### src/rtl/xsim_msg_pkg.sv
// Shared header-field layout and arbiter state type for the xsim message channel.
package xsim_msg_pkg;

    localparam int MSG_LEN_LSB = 0;
    localparam int MSG_LEN_W   = 16;
    // The id field sits above the length and is passed through untouched.
    localparam int MSG_ID_LSB  = 16;

    typedef enum logic {
        ARB_IDLE,
        ARB_XFER
    } arb_state_t;

endpackage

### src/rtl/rr_pick.sv
// Rotating priority encoder: first set request at or after ptr, wrapping past N-1.
module rr_pick
    import xsim_msg_pkg::*;
#(
    parameter int N = 4
) (
    input  logic [N-1:0]         req,
    input  logic [$clog2(N)-1:0] ptr,
    output logic                 any,
    output logic [$clog2(N)-1:0] idx
);

    localparam int IW = $clog2(N);

    logic [IW:0] pos;

    always_comb begin
        any = 1'b0;
        idx = '0;
        pos = '0;
        for (int k = 0; k < N; k++) begin
            pos = {1'b0, ptr} + (IW+1)'(k);
            if (pos >= (IW+1)'(N)) begin
                pos = pos - (IW+1)'(N);
            end
            if (!any && req[pos[IW-1:0]]) begin
                any = 1'b1;
                idx = pos[IW-1:0];
            end
        end
    end

endmodule

### src/rtl/xsim_msg_arbiter.sv
// Round-robin, message-atomic arbiter merging NUM_REQ portal message streams
// onto the single msgSource beat channel.
module xsim_msg_arbiter
    import xsim_msg_pkg::*;
#(
    parameter int NUM_REQ = 4,
    parameter int BEAT_W  = 32,
    parameter int LEN_W   = MSG_LEN_W
) (
    input  logic                        CLK,
    input  logic                        RST_N,
    input  logic [NUM_REQ-1:0]          req_src_rdy,
    output logic [NUM_REQ-1:0]          req_dst_rdy,
    input  logic [NUM_REQ*BEAT_W-1:0]   req_beat,
    output logic                        msg_src_rdy,
    input  logic                        msg_dst_rdy,
    output logic [BEAT_W-1:0]           msg_beat,
    output logic [$clog2(NUM_REQ)-1:0]  grant_id,
    output logic                        busy
);

    localparam int IDW = $clog2(NUM_REQ);

    arb_state_t       state_q, state_d;
    logic [IDW-1:0]   grant_q, grant_d;
    logic [IDW-1:0]   rr_ptr_q, rr_ptr_d;
    logic [LEN_W-1:0] remaining_q, remaining_d;
    logic             first_q, first_d;

    logic             pick_any;
    logic [IDW-1:0]   pick_idx;
    logic [BEAT_W-1:0] beats [NUM_REQ];
    logic [BEAT_W-1:0] sel_beat;
    logic [LEN_W-1:0] hdr_len;
    logic             fire;
    logic             last_beat;

    rr_pick #(.N(NUM_REQ)) u_pick (
        .req (req_src_rdy),
        .ptr (rr_ptr_q),
        .any (pick_any),
        .idx (pick_idx)
    );

    generate
        for (genvar gi = 0; gi < NUM_REQ; gi++) begin : g_req
            assign beats[gi]       = req_beat[gi*BEAT_W +: BEAT_W];
            assign req_dst_rdy[gi] = (state_q == ARB_XFER) && (grant_q == IDW'(gi)) && msg_dst_rdy;
        end
    endgenerate

    // Zero-latency pass-through of the granted source while a message is in flight.
    assign sel_beat    = beats[grant_q];
    assign busy        = (state_q == ARB_XFER);
    assign msg_src_rdy = busy && req_src_rdy[grant_q];
    assign msg_beat    = busy ? sel_beat : '0;
    assign grant_id    = grant_q;
    assign fire        = msg_src_rdy && msg_dst_rdy;
    assign hdr_len     = sel_beat[MSG_LEN_LSB +: LEN_W];

    always_comb begin
        state_d     = state_q;
        grant_d     = grant_q;
        rr_ptr_d    = rr_ptr_q;
        remaining_d = remaining_q;
        first_d     = first_q;
        last_beat   = 1'b0;
        case (state_q)
            ARB_IDLE: begin
                if (pick_any) begin
                    grant_d = pick_idx;
                    first_d = 1'b1;
                    state_d = ARB_XFER;
                end
            end
            ARB_XFER: begin
                if (fire) begin
                    // A length of 0 or 1 in the header means a header-only message.
                    if (first_q) begin
                        first_d   = 1'b0;
                        last_beat = (hdr_len <= LEN_W'(1));
                        remaining_d = last_beat ? '0 : hdr_len - LEN_W'(1);
                    end else begin
                        last_beat   = (remaining_q <= LEN_W'(1));
                        remaining_d = last_beat ? '0 : remaining_q - LEN_W'(1);
                    end
                    if (last_beat) begin
                        state_d  = ARB_IDLE;
                        rr_ptr_d = (grant_q == IDW'(NUM_REQ-1)) ? '0 : grant_q + IDW'(1);
                    end
                end
            end
            default: state_d = ARB_IDLE;
        endcase
    end

    always_ff @(posedge CLK) begin
        if (!RST_N) begin
            state_q     <= ARB_IDLE;
            grant_q     <= '0;
            rr_ptr_q    <= '0;
            remaining_q <= '0;
            first_q     <= 1'b0;
        end else begin
            state_q     <= state_d;
            grant_q     <= grant_d;
            rr_ptr_q    <= rr_ptr_d;
            remaining_q <= remaining_d;
            first_q     <= first_d;
        end
    end

endmodule
### config.mk
export PLATFORM = ihp-sg13g2
export DESIGN_NAME = xsim_msg_arbiter
export DESIGN_NICKNAME = d
export VERILOG_FILES = /design/src/rtl/xsim_msg_pkg.sv /design/src/rtl/rr_pick.sv /design/src/rtl/xsim_msg_arbiter.sv
export SDC_FILE = /design/constraint.sdc
export NUM_CORES = 1
export LEC_CHECK = 0
export BUFFER_PORTS_ARGS = -buffer_cell sg13g2_buf_2
export CORE_ASPECT_RATIO = 0.9
export CORE_MARGIN = 17
export CORE_UTILIZATION = 46
export CTS_BUF_LIST = sg13g2_buf_2 sg13g2_buf_4 sg13g2_buf_8
export DETAILED_ROUTE_END_ITERATION = 8
export GPL_TIMING_DRIVEN = 0
export PLACE_DENSITY = 0.81
export SYNTH_ARGS = -nofsm -noshare
export SYNTH_HDL_FRONTEND = slang
export SYNTH_HIERARCHICAL = 1
export SYNTH_SLANG_ARGS = --single-unit
export TNS_END_PERCENT = 20
### constraint.sdc
create_clock -name CLK -period 2.6 [get_ports CLK]
set_input_delay 0.39 -clock CLK [delete_from_list [all_inputs] [get_ports CLK]]
set_output_delay 0.39 -clock CLK [all_outputs]
set_load 0.02 [all_outputs]
==> results.md, run 1 <==
- Final HPWL DP: 13.83 mm
- CTS Root Cell: buf_4
- Max-Cap Viols: 0
- First-pass GRT wire length: 23.71 mm
- Slew HR: 0.8378
- IO Pins: 175
- Final Cycle Share: 0.9160
- Power Total: 1.143 mW
- RSZ-0062 raised after global routing: false
- Port bufs: 173
- Drt first pass iters: 4
- Hold_ws: 0.3232 ns
- Crit path DAT: 2.45 ns
- Initial detailed-routing violation count: 255
- Largest net degree at the start of global routing: 9
- Register area share after synthesis: 0.2255
- Skew final: 0.006162 ns
- CTS H-Tree Depth: 2
- Setup slack, reg-to-reg: 0.22 ns
- Multi-input gate area: 3338 um^2
- Synthesized instance count: 303
- Yosys cell types: 33
- Max Fclk: 419.9 MHz
- Clock latency on the worst-skew pair: 0.19 ns
- WL Metal4: 604 um
- Core area: 10120 um^2
- Pwr dens: 169.7 nW/um^2
- Worst Path Required: 2.67 ns
- Worst hold path class: reg2reg
- DR vias: 3183
- Area contributors post-synth: mux4_1 26%, dfrbpq_1 23%, and2_1 8.0%, a21oi_1 4.4%, o21ai_1 4.0%
- Crit path launch type: flip-flop
- Reg2reg path depth: 12
- Min Tclk post-route: 2.382 ns
- Max Transition Viols Final: 0
- Ys Warns: 4
- Number of global-route vias before repair: 3254
- Mapped Avg Cell Area: 15.77 um^2
- Die height: 130.7 um
- GPL Wtd Cong: 0.7051
- Die area: 18490 um^2
- Synth area leader: mux4_1
- List of most frequent post-synthesis cells: 42 x and2_1, 33 x mux4_1, 23 x a21oi_1, 23 x nor2_1, 22 x dfrbpq_1
- Critical path type: reg2reg
- Main flop type after synthesis: dfrbpq_1
- Peak VDD IR: 1794 uV
- Worst-path fanout max: 8
- Hold Path Depth: 2
- Synth-to-layout area growth: 40.89%
- FF/Latch Area: 1078 um^2
- Post-synth top area share: 0.2631
- CTS Buffer Depth: 2
- Vias/cell: 6.074
- CTS clk-pin slew, worst paths: 0.04 ns
- Most common cell in the synthesized netlist: and2_1
- Filler cell count in the final layout: 517
- Mapped Area: 4779 um^2
- Hold endpoint: remaining_q[15]
- Fin nets: 659
- Clock sinks: 22
- CP endpoint kind: flip-flop
- Lkg Pwr: 256.9 nW
- Routed Antenna Nets: 0
- Metal3 routed WL: 7.391 mm
- Remaining Overflow, GRT: 0
- HP Start: remaining_q[15]
- Status: finished clean
- Metal2 Wirelength: 7.764 mm
- Wire length per cell: 30.10 um
- Worst r2r src: grant_id[1]
- # Taps: 0
- Initial Util: 0.4725
- TritonCTS clock tree: built
- Final setup fails: 0
- Inserted Clock Buffers: 5
- Die width: 141.4 um
- Reg2Reg Capture Point: remaining_q[9]
- # rows: 25
- WL final: 15.77 mm
- Total track usage: 0.1156
- # DRC: 0
- Max-fanout violation count: 0
- Register bit total from synthesis: 22
- Ant diodes: 0
- Layout cell share with drive strength beyond 1: 0.3607
- Final Hold Viols: 0
- Initial antenna violation count: 0
- Slew @ Worst Pin: 0.4067 ns
- Setup TNS: 0 ns
## layout by cell type, fill, tap and decap left out, types with 2 or more instances in the layout
cell type	Yosys	routed
buf_2	1	176
o21ai_1	21	21
nand2b_1	8	8
buf_4	3	8
nor2_1	23	23
and2_1	42	42
nor2b_1	2	2
a221oi_1	8	8
nand3_1	7	7
inv_1	12	14
nor3_1	12	12
xnor2_1	10	10
or2_1	2	2
nor4_1	7	7
buf_8	2	2
buf_1	20	38
and3_1	3	3
nand2_1	9	9
a21o_1	3	3
a22oi_1	8	8
nand4_1	3	3
dfrbpq_1	22	22
tiehi	1	22
a21oi_1	23	23
nand3b_1	2	2
mux4_1	33	33
xor2_1	10	10
## power breakdown
part           internal (mW)  switching, mW
logic                  0.250          0.246
registers              0.483         0.0120
clock network         0.0732         0.0773
total                  0.807          0.336
## cells by family (layout without fill, tap and decap cells)
family | count (synthesis) | in the layout | share of synthesized area
AND/OR/NAND/NOR | 123 | 123 | 0.2339
AO/OA/AOI/OAI | 64 | 64 | 0.1370
buffers and inverters | 39 | 239 | 0.07442
multiplexers | 34 | 34 | 0.2669
flip-flops | 22 | 22 | 0.2255
XOR/XNOR | 20 | 20 | 0.06075
other | 1 | 22 | 0.001519
## worst max-delay path by stage
| stage | startpoint | endpoint | slack (ns) |
|---|---|---|---|
| after floorplan | grant_id[1] | remaining_q[9] | 0.96 |
| after global placement | req_beat[103] | remaining_q[9] | 0.79 |
| after detailed placement | grant_id[1] | remaining_q[9] | 0.01 |
| after CTS | grant_id[1] | remaining_q[9] | 0.13 |
| after global routing | grant_id[1] | remaining_q[9] | 0.05 |
| final | grant_id[1] | remaining_q[9] | 0.22 |
## state kept, by name (all words and copies together), names as in the netlist
name and cells:
remaining_q 16, grant_id 2, rr_ptr_q 2, busy 1, first_q 1
## layer usage
layer	GRT usage	vias to the layer above	part of all wire
Metal1	-	1593	-
Metal2	0.2783	1460	0.49
Metal3	0.1918	128	0.47
Metal4	0.0007342	2	0.038
Metal5	0	-	0.00076
## final cells by class
cell class                      count  share of cell area
Multi-Input combinational cell    241              0.4958
Timing Repair Buffer              193              0.2552
Sequential cell                    22              0.1601
Buffer                             27             0.04312
Tie cell                           22             0.02371
Clock buffer                        5             0.01078
Inverter                           12            0.009701
Clock inverter                      2            0.001617
## per-stage QoR
stage / setup slack, ns / area, um^2 / utilization / instances
finish: 0.2183 / 6733 / 0.6657 / 524
global route: 0.05160 / 6733 / 0.6657 / 524
CTS: 0.1291 / 6731 / 0.6655 / 524
detailed placement: 0.01097 / 6646 / 0.6570 / 517
global placement: 0.7906 / 6501 / 0.6427 / 497
floorplan: 0.9623 / 4932 / - / 324
## repair_timing
item	in CTS	in global routing
resized for setup	1	1
hold endpoints to repair	0	0
hold buffers	0	0
endpoints found under the setup margin	2	6
setup buffers	0	0
## worst max-delay path, stage by stage (launching register included)
cell and delay [ns]:
dfrbpq_1 0.27, buf_16 0.12, buf_2 0.19, buf_4 0.17
buf_2 0.17, mux4_1 0.23, nor4_1 0.21, and3_1 0.20
a21oi_2 0.17, buf_8 0.12, buf_1 0.16, a221oi_1 0.19
nor2_1 0.05
Note: power is estimated with default switching activity, not from simulation.
==> run 2, diff against run 1 <==
--- a/config.mk
+++ b/config.mk
@@ -5,14 +5,14 @@
 export SDC_FILE = /design/constraint.sdc
 export NUM_CORES = 1
 export LEC_CHECK = 0
+export ABC_AREA = 1
 export BUFFER_PORTS_ARGS = -buffer_cell sg13g2_buf_2
 export CORE_ASPECT_RATIO = 0.9
 export CORE_MARGIN = 17
 export CORE_UTILIZATION = 46
 export CTS_BUF_LIST = sg13g2_buf_2 sg13g2_buf_4 sg13g2_buf_8
 export DETAILED_ROUTE_END_ITERATION = 8
-export GPL_TIMING_DRIVEN = 0
-export PLACE_DENSITY = 0.81
+export PLACE_DENSITY = 0.78
 export SYNTH_ARGS = -nofsm -noshare
 export SYNTH_HDL_FRONTEND = slang
 export SYNTH_HIERARCHICAL = 1
==> constraint.sdc (replaced) <==
create_clock -name CLK -period 2.9 [get_ports CLK]
set_input_delay 0.435 -clock CLK [delete_from_list [all_inputs] [get_ports CLK]]
set_output_delay 0.435 -clock CLK [all_outputs]
set_load 0.02 [all_outputs]
==> results.md, run 2 <==
- Crit path launch type: flip-flop
- Power Total: 1.204 mW
- Wire length per cell: 24.48 um
- Lkg Pwr: 293.4 nW
- Leading cell type in the layout, fill and taps excluded: buf_2
- Net Switching: 0.4680 mW
- Synth area leader: dfrbpq_1
- Die area: 20200 um^2
- Remaining Overflow, GRT: 0
- Top layer reached by signal wires: Metal5
- Post-placement cell count: 694
- GPL Wtd Cong: 0.5627
- Layout cell share with drive strength beyond 1: 0.3267
- Final HPWL DP: 15.03 mm
- Ys Warns: 4
- Slowest-stage cell, CP: dfrbpq_1
- Register bit total from synthesis: 22
- # rows: 26
- Die height: 136.6 um
- Inserted Clock Buffers: 5
- RSZ-0062 raised after global routing: false
- Mapped Avg Cell Area: 10.95 um^2
- Number of global-route vias before repair: 3874
- Clock latency on the worst-skew pair: 0.19 ns
- Finished Core Util: 0.6248
- Worst-path fanout max: 8
- Skew final: 0.006240 ns
- Final setup fails: 0
- Clock sinks: 22
- Yosys cell types: 29
- Min Tclk post-route: 2.170 ns
- DR vias: 3973
- Area contributors post-synth: dfrbpq_1 20%, nand2_1 13%, a21oi_1 8.8%, nor2_1 8.6%, a22oi_1 7.7%
- Synthesized instance count: 491
- Switching portion of total power: 0.3886
- Post-synth top area share: 0.2005
- Crit path DAT: 2.24 ns
- Synth-to-layout area growth: 29.40%
- Initial detailed-routing violation count: 253
- Fin nets: 836
- Max-fanout violation count: 0
- Max-Cap Viols: 0
- Clock power frac: 0.114
- Setup TNS: 0 ns
- Status: finished clean
- Part of the power in combinational logic: 0.507
- Non-Filler Instances: 701
- Initial antenna violation count: 0
- CTS H-Tree Depth: 2
- Post-CTS Setup Inserts: 0
- Port bufs: 174
- Metal2 Wirelength: 8.932 mm
- Largest net degree at the start of global routing: 9
- Final Cycle Share: 0.7481
- Resize count post-CTS: 0
- Slew HR: 0.9045
- Core area: 11130 um^2
- Ant diodes: 0
- Cell-internal power: 0.7361 mW
- First-pass GRT wire length: 25.96 mm
- Total track usage: 0.1147
- Pwr dens: 173.1 nW/um^2
- Slowest cell delay on critical path: 0.23 ns
- Hold_buf cts: 0
- Routed Antenna Nets: 0
- CTS clk-pin slew, worst paths: 0.05 ns
- CTS Buffer Depth: 2
- Largest register FFs: 16
- Slew @ Worst Pin: 0.2396 ns
- Die width: 148.0 um
- Most frequent CP cell: buf_1
- Register area share after synthesis: 0.2005
- CTS Root Cell: buf_4
- Most common cell in the synthesized netlist: nand2_1
- Metal3 routed WL: 7.256 mm
- Design area: 6956 um^2
- CP endpoint kind: flip-flop
- Cell Area, Placed: 6873 um^2
- Critical path type: reg2reg
- List of most frequent post-synthesis cells: 97 x nand2_1, 64 x nor2_1, 52 x a21oi_1
- # Taps: 0
- Max Transition Viols Final: 0
- Final Hold Viols: 0
- Most flops, register: remaining_q
- Mapped Area: 5376 um^2
- Commonest non-fill, non-tap cells in the layout: 174 x buf_2, 97 x nand2_1, 64 x nor2_1, 52 x a21oi_1, 44 x inv_1
- Drt first pass iters: 5
- WL final: 17.16 mm
- CP cell instances: buf_1 -> nor2_2 -> buf_1 -> buf_1 -> nand2_1 -> nand2_1 -> nor2_1 -> nand2_2 -> nor2_2 -> and2_1 -> nand2_1 -> nand2_2 -> inv_4 -> buf_1 -> o21ai_1 -> a21oi_1
- Main flop type after synthesis: dfrbpq_1
- Initial Util: 0.4829
- # DRC: 0
- Worst hold path class: reg2reg
- Max Fclk: 460.9 MHz
- Peak VDD IR: 2740 uV
- Worst Path Required: 2.97 ns
- WL Metal4: 942 um
- TritonCTS clock tree: built
- Vias/cell: 5.668
- IO Pins: 175
- Sequential power share: 0.379
run 2: cell count changes in the layout (fill, tap and decap cells not counted), moves of 19 or more:
cell     delta
nand2_1    +88
nor2_1     +41
and2_1     -38
mux4_1     -33
a22oi_1    +30
inv_1      +30
a21oi_1    +29
nand2_2    +22
o21ai_1    +19
run 2: final cells by class:
class | instances | area, um^2
clock inverters | 2 | 10.89
flip-flops and latches | 22 | 1078
repair buffers | 208 | 1825
multi-input cells | 394 | 3498
inverters | 48 | 312.1
fillers | 666 | 4177
tie cells | 22 | 159.7
clock buffers | 5 | 72.58
run 2: final timing paths:
check	depth (start not counted)	slack, ns	endpoint	from
worst max-delay path	16	0.73	remaining_q[6]	grant_id[0]
worst min-delay path	2	0.36	remaining_q[2]	remaining_q[2]
worst max register to register	16	0.73	remaining_q[6]	grant_id[0]
worst min register to register	2	0.36	remaining_q[2]	remaining_q[2]
run 2: power groups by stage:
stage	clock network [mW]	registers (mW)	logic, mW
after global routing	0.154	0.459	0.674
after global placement	0	0.461	0.588
final	0.137	0.457	0.610
after CTS	0.141	0.457	0.602
after detailed placement	0	0.462	0.600
after floorplan	0	0.460	0.442
run 2: per-layer routing:
metal,vias up,global-route usage
Metal5,-,0
Metal4,4,0
Metal3,153,0.1726
Metal2,1785,0.3035
Metal1,2031,-
run 2: metrics by stage:
step	setup slack, ns	hold slack, ns
2_1_floorplan	1.396	0.3059
3_3_place_gp	0.9191	0.3317
3_5_place_dp	0.7769	0.3417
4_1_cts	0.7523	0.3577
5_1_grt	0.5587	0.3745
6_report	0.7304	0.3583
run 2: critical path, delay by kind of cell (launching register included):
kind	cells	cell delay, ns
buffers and inverters	5	0.76
AO/OA/AOI/OAI	2	0.16
flip-flops	1	0.23
AND/OR/NAND/NOR	9	0.89
run 2: cells by family (layout without fill, tap and decap cells):
family	after synthesis	after routing	share of synthesized area
and+or+nand+nor	252	252	0.3862
AOI/OAI and AO/OA	133	133	0.2401
buffers and inverters	74	263	0.1475
DFF	22	22	0.2005
xor gates and xnor gates	9	9	0.02431
other	1	22	0.001350
